--- src/rtl/ide_arb.sv ---
// Two-port arbiter sharing one ide register-access engine; grant 1 cycle after request, one guard cycle between owners.
// Non-owner strobes are stalled (level-held), never dropped; the owner may lock across accesses, bounded by an idle timeout.
module ide_arb #(
  parameter logic [15:0] IDLE_TIMEOUT = 16'd4096
) (
  input  logic        clk,
  input  logic        reset_n,

  input  logic        rq0_lock,
  input  logic        rq0_ata_rd,
  input  logic        rq0_ata_wr,
  input  logic [4:0]  rq0_ata_addr,
  input  logic [15:0] rq0_ata_in,
  output logic [15:0] rq0_ata_out,
  output logic        rq0_ata_done,
  output logic        rq0_grant,

  input  logic        rq1_lock,
  input  logic        rq1_ata_rd,
  input  logic        rq1_ata_wr,
  input  logic [4:0]  rq1_ata_addr,
  input  logic [15:0] rq1_ata_in,
  output logic [15:0] rq1_ata_out,
  output logic        rq1_ata_done,
  output logic        rq1_grant,

  output logic        ata_rd,
  output logic        ata_wr,
  output logic [4:0]  ata_addr,
  output logic [15:0] ata_in,
  input  logic [15:0] ata_out,
  input  logic        ata_done,

  output logic        timeout_err,
  output logic        proto_err
);

  typedef enum logic [1:0] {IDLE, OWN0, OWN1, GAP} state_t;

  state_t      state;
  logic        rr;        // requester that wins the next tie
  logic [15:0] idle_cnt;

  logic        req0, req1;
  logic        own0, own1;
  logic        own_rd, own_wr, own_lock;
  logic [4:0]  own_addr;
  logic [15:0] own_in;
  logic        idle_lock;
  logic        release_own;
  logic [15:0] cnt_inc;
  logic        tmo_hit;

  assign req0 = rq0_ata_rd | rq0_ata_wr | rq0_lock;
  assign req1 = rq1_ata_rd | rq1_ata_wr | rq1_lock;
  assign own0 = (state == OWN0);
  assign own1 = (state == OWN1);

  always_comb begin
    own_rd   = 1'b0;
    own_wr   = 1'b0;
    own_lock = 1'b0;
    own_addr = 5'd0;
    own_in   = 16'd0;
    if (own0) begin
      own_rd   = rq0_ata_rd;
      own_wr   = rq0_ata_wr;
      own_lock = rq0_lock;
      own_addr = rq0_ata_addr;
      own_in   = rq0_ata_in;
    end else if (own1) begin
      own_rd   = rq1_ata_rd;
      own_wr   = rq1_ata_wr;
      own_lock = rq1_lock;
      own_addr = rq1_ata_addr;
      own_in   = rq1_ata_in;
    end
  end

  // A simultaneous rd+wr is resolved as a write so the engine never sees both strobes.
  assign ata_rd   = own_rd & ~own_wr;
  assign ata_wr   = own_wr;
  assign ata_addr = own_addr;
  assign ata_in   = own_in;

  assign rq0_ata_done = own0 & ata_done;
  assign rq1_ata_done = own1 & ata_done;
  assign rq0_ata_out  = own0 ? ata_out : 16'd0;
  assign rq1_ata_out  = own1 ? ata_out : 16'd0;

  assign idle_lock   = own_lock & ~own_rd & ~own_wr;
  assign release_own = (ata_done & ~own_lock) | (~own_rd & ~own_wr & ~own_lock);
  assign cnt_inc     = (&idle_cnt) ? idle_cnt : idle_cnt + 16'd1;
  assign tmo_hit     = (IDLE_TIMEOUT != 16'd0) && idle_lock && (cnt_inc == IDLE_TIMEOUT);

  always_ff @(posedge clk or negedge reset_n) begin
    if (!reset_n) begin
      state       <= IDLE;
      rr          <= 1'b0;
      idle_cnt    <= 16'd0;
      rq0_grant   <= 1'b0;
      rq1_grant   <= 1'b0;
      timeout_err <= 1'b0;
      proto_err   <= 1'b0;
    end else begin
      timeout_err <= 1'b0;
      case (state)
        IDLE: begin
          idle_cnt <= 16'd0;
          if (req0 && (!req1 || !rr)) begin
            state     <= OWN0;
            rq0_grant <= 1'b1;
            rr        <= 1'b1;
          end else if (req1) begin
            state     <= OWN1;
            rq1_grant <= 1'b1;
            rr        <= 1'b0;
          end
        end
        OWN0, OWN1: begin
          if (own_rd && own_wr)
            proto_err <= 1'b1;
          if (release_own || tmo_hit) begin
            state       <= GAP;
            rq0_grant   <= 1'b0;
            rq1_grant   <= 1'b0;
            idle_cnt    <= 16'd0;
            timeout_err <= tmo_hit;
          end else if (own_rd || own_wr) begin
            idle_cnt <= 16'd0;
          end else if (own_lock) begin
            idle_cnt <= cnt_inc;
          end
        end
        GAP: begin
          state    <= IDLE;
          idle_cnt <= 16'd0;
        end
        default: begin
          state     <= IDLE;
          rq0_grant <= 1'b0;
          rq1_grant <= 1'b0;
          idle_cnt  <= 16'd0;
        end
      endcase
    end
  end

endmodule

--- config.mk ---
export PLATFORM = ihp-sg13g2
export DESIGN_NAME = ide_arb
export DESIGN_NICKNAME = d
export VERILOG_FILES = /design/src/rtl/ide_arb.sv
export SDC_FILE = /design/constraint.sdc
export NUM_CORES = 1
export LEC_CHECK = 0
export BUFFER_PORTS_ARGS = -buffer_cell sg13g2_buf_2
export CORE_MARGIN = 20
export CORE_UTILIZATION = 47
export DETAILED_ROUTE_END_ITERATION = 16
export HOLD_SLACK_MARGIN = 0.02
export PLACE_DENSITY = 0.88
export SYNTH_ARGS = -nofsm -noshare
export SYNTH_HDL_FRONTEND = slang
export SYNTH_SLANG_ARGS = --single-unit
--- constraint.sdc ---
create_clock -name clk -period 2.8 [get_ports clk]
set_input_delay 0.14 -clock clk [delete_from_list [all_inputs] [get_ports clk]]
set_output_delay 0.14 -clock clk [all_outputs]
set_load 0.005 [all_outputs]
# Yosys cells after proc, flatten, opt, wreduce, memory -nomap -nowiden
# Index checks and enable logic that the tools add are counted.
# op_classes
n_reduce_logical	19
bitwise	16
n_addsub	1
n_mux	31
n_eq_ne	10
# op_table
cell	n
16-bit 2-to-1 mux	8
16-bit one-hot mux with 2 select lines	1
16-bit by 1-bit adder with 16-bit output, second input constant	1
16-bit by 13-bit == test with 1-bit output, second input constant	1
16-bit AND reduction	1
1-bit 2-to-1 mux	14
5-bit 2-to-1 mux	2
1-bit AND	8
2-bit != test, second input constant	4
2-bit 2-to-1 mux	3
2-bit one-hot mux with 3 select lines	1
2-bit AND reduction	3
1-bit OR	5
2-bit == test, second input constant	2
4-bit != test, second input constant	1
1-bit one-hot mux with 2 select lines	2
4-bit AND reduction	1
2-bit nonzero test	2
2-bit OR reduction	2
1-bit logical AND	3
1-bit logical OR	3
3-bit != test, second input constant	1
1-bit NOT	3
3-bit AND reduction	1
other kinds (3)	4
# word_totals
word_cells	84
register_bits	23

# Depth between registers and ports, before layout
# Gate-level depths: netlist of run 1.
# logic_depth
ltp_word	10
ltp_mapped	7

# Least setup slack after synthesis of run 1
# No wires, ideal clock.
# synth_timing
kind	flip-flop to flip-flop
start	reg idle_cnt[0]
end	reg state[1]
period_less_slack_ns	1.260
path_buffers	0
slack_ns	1.540
path_stages_with_launch	6
required_time_ns	2.662
t_arrival_ns	1.122
setup_ns	0.138
cell_sequence	dfrbpq_1 nand4_1 nor3_2 nand4_1 a21o_1 a221oi_1
# synth_between
elab_chain_cells	7
elab_cells_between_ends	8
classes_between	add/sub: 1; eq/ne: 2; mux: 1; reduce/logical: 4
# synth_lines
item	line	rtl
from (decl)	42	logic [15:0] idle_cnt;
from (signal assigned)	132	idle_cnt <= cnt_inc;
16-bit by 1-bit adder with 16-bit output / 16-bit AND reduction (equally long branches)	93	assign cnt_inc = (&idle_cnt) ? idle_cnt : idle_cnt + 16'd1;
16-bit 2-to-1 mux *	93	
16-bit by 13-bit == test with 1-bit output *	94	assign tmo_hit = (IDLE_TIMEOUT != 16'd0) && idle_lock && (cnt_inc == IDLE_TIMEOUT);
1-bit logical AND *	94	
1-bit logical OR *	123	if (release_own || tmo_hit) begin
2-bit != test (no line) *	n/a	
2-bit AND reduction (no line) *	n/a	
to (signal assigned)	98	state <= IDLE;
to (signal assigned)	124	state <= GAP;
to (signal assigned)	136	state <= IDLE;
to (decl)	40	state_t state;
# Every way passes the cells marked *; elsewhere a longest branch is shown, timed or not.
# A chain may end at the register's enable or synchronous reset.

# Worst setup path after layout of run 1
# layout_timing
start	reg idle_cnt[0]
end	reg idle_cnt[0]
# layout_between
elab_chain_cells	7
elab_cells_between_ends	11
classes_between	add/sub: 1; eq/ne: 2; mux: 5; reduce/logical: 3
# layout_lines
item	line	rtl
16-bit by 1-bit adder with 16-bit output / 16-bit AND reduction (equally long branches)	93	
16-bit 2-to-1 mux *	93	
16-bit by 13-bit == test with 1-bit output	94	
1-bit logical AND	94	
1-bit logical OR	123	
16-bit 2-to-1 mux	123	
16-bit one-hot mux with 2 select lines	107	case (state)
# Every way passes the cells marked *; elsewhere a longest branch is shown, timed or not. The select of a mux whose other input is x is not followed.

==> impl_metrics.yaml, run 1 <==
clock_tree:
  clkSlewWorstSetupHoldPaths_ns: 0.04
  cts.sinks: 23
  cts_resized: 0
  clk_path_buf_depth: 2
  hold_buffers: 0
  cts_made_buffers: 5
  cts_setup_buffers: 0
  cts_tree: "done"
  ctsHtreeMaxLevel: 2
  cts-root-buf: "buf_4"
  clkLatencyLatePin_ns: 0.19
drt:
  routed_wl_mm: 9.868
  drcViolationCount: 0
  num_vias: 2034
  drt_pass1_iterations: 4
  wl_metal3_mm: 3.211
  drtAntennaViolNets: 0
  dr_wl_metal4_um: 411
  drt_iter0_drc: 96
  drt-metal2-wl_mm: 6.245
  routedWlPerCell_um: 28.03
  via_per_inst: 5.778
layout:
  nets: 420
  seqCellArea_um2: 1127
  fin_util_pct: 73.62
  drive_gt1_share_pct: 38.07
  layout_common_cells: "127 x buf_2, 34 x inv_1, 34 x and2_1, 25 x a22oi_1, 23 x dfrbpq_1"
  final_cell_count_no_fill: 352
  final_area_um2: 4111
  diodes: 0
  area_growth_pct: 43.33
  multi_input_area_um2: 1452
  layout_commonest_cell: "buf_2"
  nFillCells: 276
place:
  gp_congestion: 0.5645
  dpl_cell_area_um2: 4033
  dp_hpwl_mm: 8.676
  io_buffers: 127
  dpl.cell_count: 346
outcome:
  status: "completed"
logic_synthesis:
  synthTopCellsByArea: "dfrbpq_1 39%, and2_1 11%, a22oi_1 9.5%"
  post_synth.cell_area_avg_um2: 13.40
  syn_nets: 281
  ys_warn_count: 1
  yosys.area.top_type: "dfrbpq_1"
  synth_cell_type_count: 27
  syn_inst: 214
  yosysTopAreaCellShare_pct: 39.29
  ys_seq_area_share_pct: 39.29
  syn_area_um2: 2869
  ys_ff_latch: 23
sta:
  final.setup.tns_ns: 0
  period_minus_slack_ns: 1.664
  fmax_mhz: 601.1
  drv_fanout: 0
  worst-slew-pin-transition_ns: 0.3219
  rsz0062_at_grt: "no"
  finalSetupViolations: 0
  slew_violations: 0
  min_period_over_period_pct: 59.42
  relSlewSlack_pct: 87.16
  fin_skew_ns: 0.003173
  finalHoldViolCount: 0
critical_path:
  required_ns: 2.87
  arrival_ns: 1.73
  critPathLaunchType: "register"
  cp_max_fo: 7
  critPathCaptureType: "register"
  criticalPathCategory: "reg -> reg"
grt:
  grt_pass1_vias: 1900
  grt_usage_pct: 9.679
  grt_first_pass_wirelength_mm: 14.26
  antenna_found_initial: 0
  grt_overflow: 0
  grt_start_max_net_pins: 9
die:
  die_w_um: 118.1
  dieArea_um2: 13950
  initial_utilization_pct: 51.36
  tap_cells: 0
  dieHeight_um: 118.1
  coreArea_um2: 5585
  rows: 19
  io_pins: 128
hold_path:
  hp-class: "in -> async"
power_and_ir_drop:
  p_per_area_nw_per_um2: 331.9
  power.static_leakage_nw: 118.4
  irDropWorstVdd_mv: 3.695
run:
  maxCapViolCount: 0
## final timing paths
check | startpoint | to | slack, ns | depth (start not counted)
worst max register to register | idle_cnt[0] | idle_cnt[0] | 1.14 | 6
worst min-delay path | reset_n | idle_cnt[1] | 0.12 | 1
min in group clk | rq1_ata_rd | proto_err | 0.21 | 3
max in group asynchronous | reset_n | rq0_grant | 2.19 | 3
worst min register to register | proto_err | proto_err | 0.29 | 2
worst max-delay path | idle_cnt[0] | idle_cnt[0] | 1.14 | 6
## area by class of cell
cell class / count / area share [%]
Clock buffer: 5 / 1.765
Clock inverter: 1 / 0.1324
Inverter: 33 / 4.369
Multi-Input combinational cell: 146 / 35.30
Sequential cell: 23 / 27.41
Timing Repair Buffer: 144 / 31.02
## cell usage after synthesis, drive strengths merged
master	number
dfrbpq	23
nor2	10
nor4	3
xor2	2
nor2b	3
inv	33
a22oi	25
a21o	4
xnor2	5
nand3	3
a221oi	2
or3	2
nor3	6
nand2	8
o21ai	8
and2	34
nand4	3
buf	12
nand2b	2
a21oi	19
and4	2
and3	1
or2	4
## power by group
part	switching, mW	internal, mW
Sequential	0.0306	0.506
Combinational	0.368	0.326
Clock	0.0667	0.0668
## logic make-up (layout without fill, tap and decap cells)
logic type / after synthesis / in the layout / share of synthesized area [%]
AO/OA/AOI/OAI: 58 / 58 / 20.78
AND/OR/NAND/NOR: 81 / 81 / 26.26
XOR/XNOR: 7 / 7 / 3.543
flip-flops: 23 / 23 / 39.29
buffers and inverters: 45 / 183 / 10.12
## per-layer routing
layer   share of wire (%)  GRT usage, %
Metal2                 63         29.76
Metal3                 33         11.10
Metal4                4.2        0.4437
Metal5                  0             0
## through the flow
step	hold slack [ns]	setup slack [ns]	power (mW)
after floorplan	0.2370	1.540	0.8876
after global placement	0.2747	1.229	1.213
after detailed placement	0.2811	1.145	1.230
after CTS	0.1253	1.138	1.363
after global routing	0.1162	0.9669	1.447
final	0.1248	1.136	1.364
## registers in the layout, indices dropped and copies added (netlist names)
name         count
rq1_grant        1
rq0_grant        1
proto_err        1
rr               1
timeout_err      1
state            2
idle_cnt        16
## worst max-delay path, cell delays in order, from the launching register on
cell      delay [ns]
dfrbpq_1        0.23
nand4_1         0.30
nor4_2          0.27
nor2b_1         0.20
nand3_1         0.28
buf_1           0.17
a21oi_1         0.09
Power figures use the tool's default switching activity.
==> inputs of run 2 (changes only) <==
CORE_UTILIZATION = 39   (was 47)
PLACE_DENSITY = 0.78   (was 0.88)
clock period = 1.5 ns   (was 2.8 ns; I/O delays follow)
==> run 2 against run 1 <==
  * Core utilization decreased by 12 points
  * Critical path depth up 2
  * Final cell count increased by 1.7%
  * Highest routed layer unchanged
  * Combinational power up 93%
  * Routed wire length shrank 0.55%
  * Clock skew up 0.0035 ns
  * Sequential share of layout area is 0.40 points lower
  * Register-to-register slack worse by 1.0 ns
==> impl_metrics.yaml, run 2 (synthesis results as in run 1) <==
critical_path:
  criticalPathCategory: "reg -> out"
  reg2reg_to: "idle_cnt[2]"
  slowest_stage: "dfrbpq_1"
  cp_cell_sequence: "nor2b_1 -> buf_2 -> buf_2 -> buf_2 -> buf_2 -> a22oi_1 -> inv_1 -> buf_2"
  rr_startpoint: "idle_cnt[0]"
  r2r_slack_ns: 0.14
  required_ns: 1.42
  reg2regPathDepth: 6
  cpPeakStageDelay_ns: 0.24
  cp_max_fo: 8
  arrival_ns: 1.29
  critPathCaptureType: "output pin"
  critPathLaunchType: "register"
  cp_common_cell: "buf_2"
drt:
  drcViolationCount: 0
  wl_metal3_mm: 3.178
  routedWlPerCell_um: 27.41
  routed_wl_mm: 9.814
  drt_pass1_iterations: 4
  drt-metal2-wl_mm: 5.967
  num_vias: 2043
  drtAntennaViolNets: 0
  dr_wl_metal4_um: 667
  via_per_inst: 5.707
  drt_iter0_drc: 96
layout:
  largest_register_ffs: 16
  seqCellArea_um2: 1129
  layout_commonest_cell: "buf_2"
  layout_common_cells: "139 x buf_2, 34 x inv_1, 34 x and2_1, 25 x a22oi_1, 22 x dfrbpq_1"
  drive_gt1_share_pct: 41.06
  nFillCells: 414
  reg_top3: "idle_cnt (16), state (2)"
  area_growth_pct: 45.67
  largest-register: "idle_cnt"
  final_area_um2: 4179
  diodes: 0
  nets: 426
  multi_input_area_um2: 1452
die:
  tap_cells: 0
  coreArea_um2: 6782
  rows: 21
  io_pins: 128
  dieArea_um2: 15820
  die_w_um: 125.8
  initial_utilization_pct: 42.30
  dieHeight_um: 125.8
sta:
  fmax_mhz: 732.2
  worst-slew-pin-transition_ns: 0.2189
  final.setup.tns_ns: 0
  finalHoldViolCount: 0
  drv_fanout: 0
  fin_skew_ns: 0.006697
  finalSetupViolations: 0
  relSlewSlack_pct: 91.27
  period_minus_slack_ns: 1.366
  hold_ws_ns: 0.08535
  slew_violations: 0
  rsz0062_at_grt: "no"
  final.setup.worst_slack_ns: 0.1342
  min_period_over_period_pct: 91.06
clock_tree:
  ctsHtreeMaxLevel: 2
  cts_tree: "done"
  hold_buffers: 0
  cts.sinks: 23
  cts_made_buffers: 5
  clkLatencyLatePin_ns: 0.19
  clk_path_buf_depth: 2
  clkSlewWorstSetupHoldPaths_ns: 0.05
  cts-root-buf: "buf_4"
place:
  dp_hpwl_mm: 8.599
  io_buffers: 127
  dpl_worst_slack_ns: 0.05071
  gp_congestion: 0.5476
  dpl_cell_area_um2: 4064
hold_path:
  hp-class: "in -> async"
grt:
  antenna_found_initial: 0
  grt_usage_pct: 8.439
  grt_start_max_net_pins: 9
  grt_first_pass_wirelength_mm: 14.09
  grt_overflow: 0
  grt_pass1_vias: 1961
run:
  maxCapViolCount: 0
power_and_ir_drop:
  power.static_leakage_nw: 181.3
  irDropWorstVdd_mv: 8.922
  p_per_area_nw_per_um2: 619.2
outcome:
  status: "completed"
-- run 2: per-stage QoR --
stage	utilization (%)	power, mW	instances
after floorplan	-	1.657	214
after global placement	59.93	2.288	350
after detailed placement	59.93	2.311	350
after CTS	61.16	2.573	356
after global routing	61.61	2.755	358
final	61.61	2.587	358
-- run 2: cell type report --
type | instances | share of cell area, %
Clock buffer | 5 | 1.737
Sequential cell | 23 | 27.01
Multi-Input combinational cell | 146 | 34.74
Inverter | 33 | 4.299
Clock inverter | 1 | 0.1303
Timing Repair Buffer | 150 | 32.09
-- run 2: worst max-delay path: cells and delay by family, from the launching register on --
| family | cells | cell delay [ns] |
|---|---|---|
| AOI/OAI and AO/OA | 1 | 0.10 |
| buffers and inverters | 6 | 0.63 |
| and+or+nand+nor | 1 | 0.14 |
| DFF | 1 | 0.24 |
-- run 2: per-layer routing --
metal / global-route usage (%) / part of all wire (%) / vias to the layer above
Metal1: - / - / 1025
Metal2: 24.99 / 61 / 948
Metal5: 0 / 0 / -
Metal4: 0.6271 / 6.8 / 0
Metal3: 10.18 / 32 / 70
-- run 2: worst max-delay path by stage --
stage	slack (ns)	depth (start not counted)	end	start
finish	0.13	8	ata_in[7]	state[0]
global route	0.03	8	ata_addr[4]	state[1]
CTS	0.004	8	ata_addr[4]	state[0]
detailed placement	0.05	6	idle_cnt[0]	idle_cnt[0]
global placement	0.13	6	idle_cnt[0]	idle_cnt[0]
floorplan	0.24	5	state[1]	idle_cnt[0]
-- run 2: what timing repair did --
item / 4_1_cts / 5_1_grt
pin swaps: 0 / 1
setup endpoints to repair: 28 / 36
resized for setup: 3 / 9
setup buffers: 0 / 2
-- run 2: report_power, final --
part           internal (mW)  switching (mW)
clock network          0.125           0.124
logic                  0.649           0.687
registers              0.946          0.0561
total                   1.72           0.867
==> inputs of run 3 (changes only) <==
RECOVER_POWER = 25   (was unset)
==> run 3 against run 2 <==
  * Design area decreased by 0.17%
  * Via count is essentially flat
  * Worst setup slack got worse by 0.0014 ns
  * Flip-flop and latch count stayed put
  * Largest power group unchanged
  * Register-to-register slack about the same
  * Count of clock-buffer cells in the layout unchanged
  * Routed wire length about the same
  * Total power about the same
==> impl_metrics.yaml, run 3 (synthesis results as in run 1) <==
grt:
  grt_usage_pct: 8.439
  antenna_found_initial: 0
  grt_pass1_vias: 1961
  grt_start_max_net_pins: 9
  grt_overflow: 0
  grt_first_pass_wirelength_mm: 14.09
critical_path:
  cp_common_cell: "buf_2"
  required_ns: 1.42
  cpPeakStageDelay_ns: 0.24
  critPathCaptureType: "output pin"
  cp_max_fo: 8
  cp_cell_sequence: "nor2b_1 -> buf_2 -> buf_2 -> buf_2 -> buf_2 -> a22oi_1 -> inv_1 -> buf_2"
  criticalPathCategory: "reg -> out"
  slowest_stage: "dfrbpq_1"
  critPathLaunchType: "register"
  arrival_ns: 1.29
power_and_ir_drop:
  power.static_leakage_nw: 181.8
  comb_power_share_pct: 51.6
  p_clk_share_pct: 9.7
  p_seq_share_pct: 38.8
  p_int_mw: 1.718
  irDropWorstVdd_mv: 8.943
  power.net_switching_mw: 0.8672
  switching_share_pct: 33.55
  p_total_mw: 2.585
  p_per_area_nw_per_um2: 619.7
die:
  tap_cells: 0
  io_pins: 128
  coreArea_um2: 6782
  dieArea_um2: 15820
  die_w_um: 125.8
  dieHeight_um: 125.8
  rows: 21
  initial_utilization_pct: 42.30
clock_tree:
  cts-root-buf: "buf_4"
  cts_tree: "done"
  clk_path_buf_depth: 2
  cts_made_buffers: 5
  ctsHtreeMaxLevel: 2
  clkSlewWorstSetupHoldPaths_ns: 0.05
  hold_buffers: 0
  cts.sinks: 23
  clkLatencyLatePin_ns: 0.19
layout:
  multi_input_area_um2: 1452
  largest_register_ffs: 16
  largest-register: "idle_cnt"
  diodes: 0
  nFillCells: 414
  nets: 426
  seqCellArea_um2: 1129
  drive_gt1_share_pct: 39.94
  layout_common_cells: "135 x buf_2, 34 x inv_1, 34 x and2_1, 25 x a22oi_1, 22 x dfrbpq_1"
  reg_top3: "idle_cnt (16), state (2)"
  layout_commonest_cell: "buf_2"
  area_growth_pct: 45.41
sta:
  fmax_mhz: 731.4
  hold_ws_ns: 0.1267
  worst-slew-pin-transition_ns: 0.2189
  relSlewSlack_pct: 91.27
  period_minus_slack_ns: 1.367
  drv_fanout: 0
  final.setup.worst_slack_ns: 0.1328
  slew_violations: 0
  min_period_over_period_pct: 91.15
  finalSetupViolations: 0
  finalHoldViolCount: 0
  rsz0062_at_grt: "no"
  final.setup.tns_ns: 0
  fin_skew_ns: 0.006924
place:
  io_buffers: 127
  dpl_worst_slack_ns: 0.05071
  dp_hpwl_mm: 8.599
  gp_congestion: 0.5476
drt:
  routed_wl_mm: 9.818
  routedWlPerCell_um: 27.42
  drcViolationCount: 0
  drtAntennaViolNets: 0
  drt_pass1_iterations: 4
  num_vias: 2042
  drt_iter0_drc: 90
  via_per_inst: 5.704
run:
  maxCapViolCount: 0
hold_path:
  hp-class: "in -> async"
outcome:
  status: "completed"
==> run 3: changes by cell type in the layout (fill, tap and decap cells not counted) <==
cell,change
buf_1,+4
buf_2,-4
==> run 3: worst paths after layout <==
check / start / endpoint / slack (ns) / depth (start not counted)
max reg2reg: idle_cnt[0] / idle_cnt[0] / 0.15 / 6
min: reset_n / idle_cnt[9] / 0.13 / 1
min reg2reg: proto_err / proto_err / 0.28 / 2
min in group clk: rq1_ata_wr / proto_err / 0.16 / 3
max in group asynchronous: reset_n / rq0_grant / 0.91 / 3
max: state[0] / ata_in[7] / 0.13 / 8
==> run 3: layer usage <==
metal	wire length (µm)	GRT usage, %	up-vias
Metal5	0	0	-
Metal4	598	0.6271	0
Metal3	3160	10.18	62
Metal2	6059	24.99	955
Metal1	-	-	1025
==> run 3: per-stage QoR <==
stage                     cell area (µm²)  utilization (%)  std cells
after global routing                 4171            61.50        358
after floorplan                      2869                -        214
after detailed placement             4064            59.93        350
final                                4171            61.50        358
after global placement               4064            59.93        350
after CTS                            4148            61.16        356
==> run 3: power groups by stage <==
stage / registers, mW / logic [mW] / clock network, mW
floorplan: 0.997 / 0.660 / 0
global placement: 1.00 / 1.28 / 0
detailed placement: 1.01 / 1.30 / 0
CTS: 1.00 / 1.32 / 0.257
global route: 1.01 / 1.47 / 0.276
finish: 1.00 / 1.33 / 0.250
==> run 3: final cells by class <==
class | instances | area share (%)
clock buffers | 5 | 1.740
clock inverters | 1 | 0.1305
inverters | 33 | 4.306
multi-input cells | 146 | 34.80
flip-flops and latches | 23 | 27.06
repair buffers | 150 | 31.97
==> run 3: what timing repair did <==
item / 4_1_cts / 5_1_grt
pin swaps: 0 / 1
setup endpoints to repair: 28 / 36
gates cloned: 0 / 0
resized for setup: 3 / 9
setup buffers: 0 / 2
==> run 3: worst max-delay path, delay by kind of cell, from the launching register on <==
| kind | cells | cell delay [ns] |
|---|---|---|
| AND/OR/NAND/NOR | 1 | 0.14 |
| buffers and inverters | 6 | 0.63 |
| flip-flops | 1 | 0.24 |
| AO/OA/AOI/OAI | 1 | 0.10 |
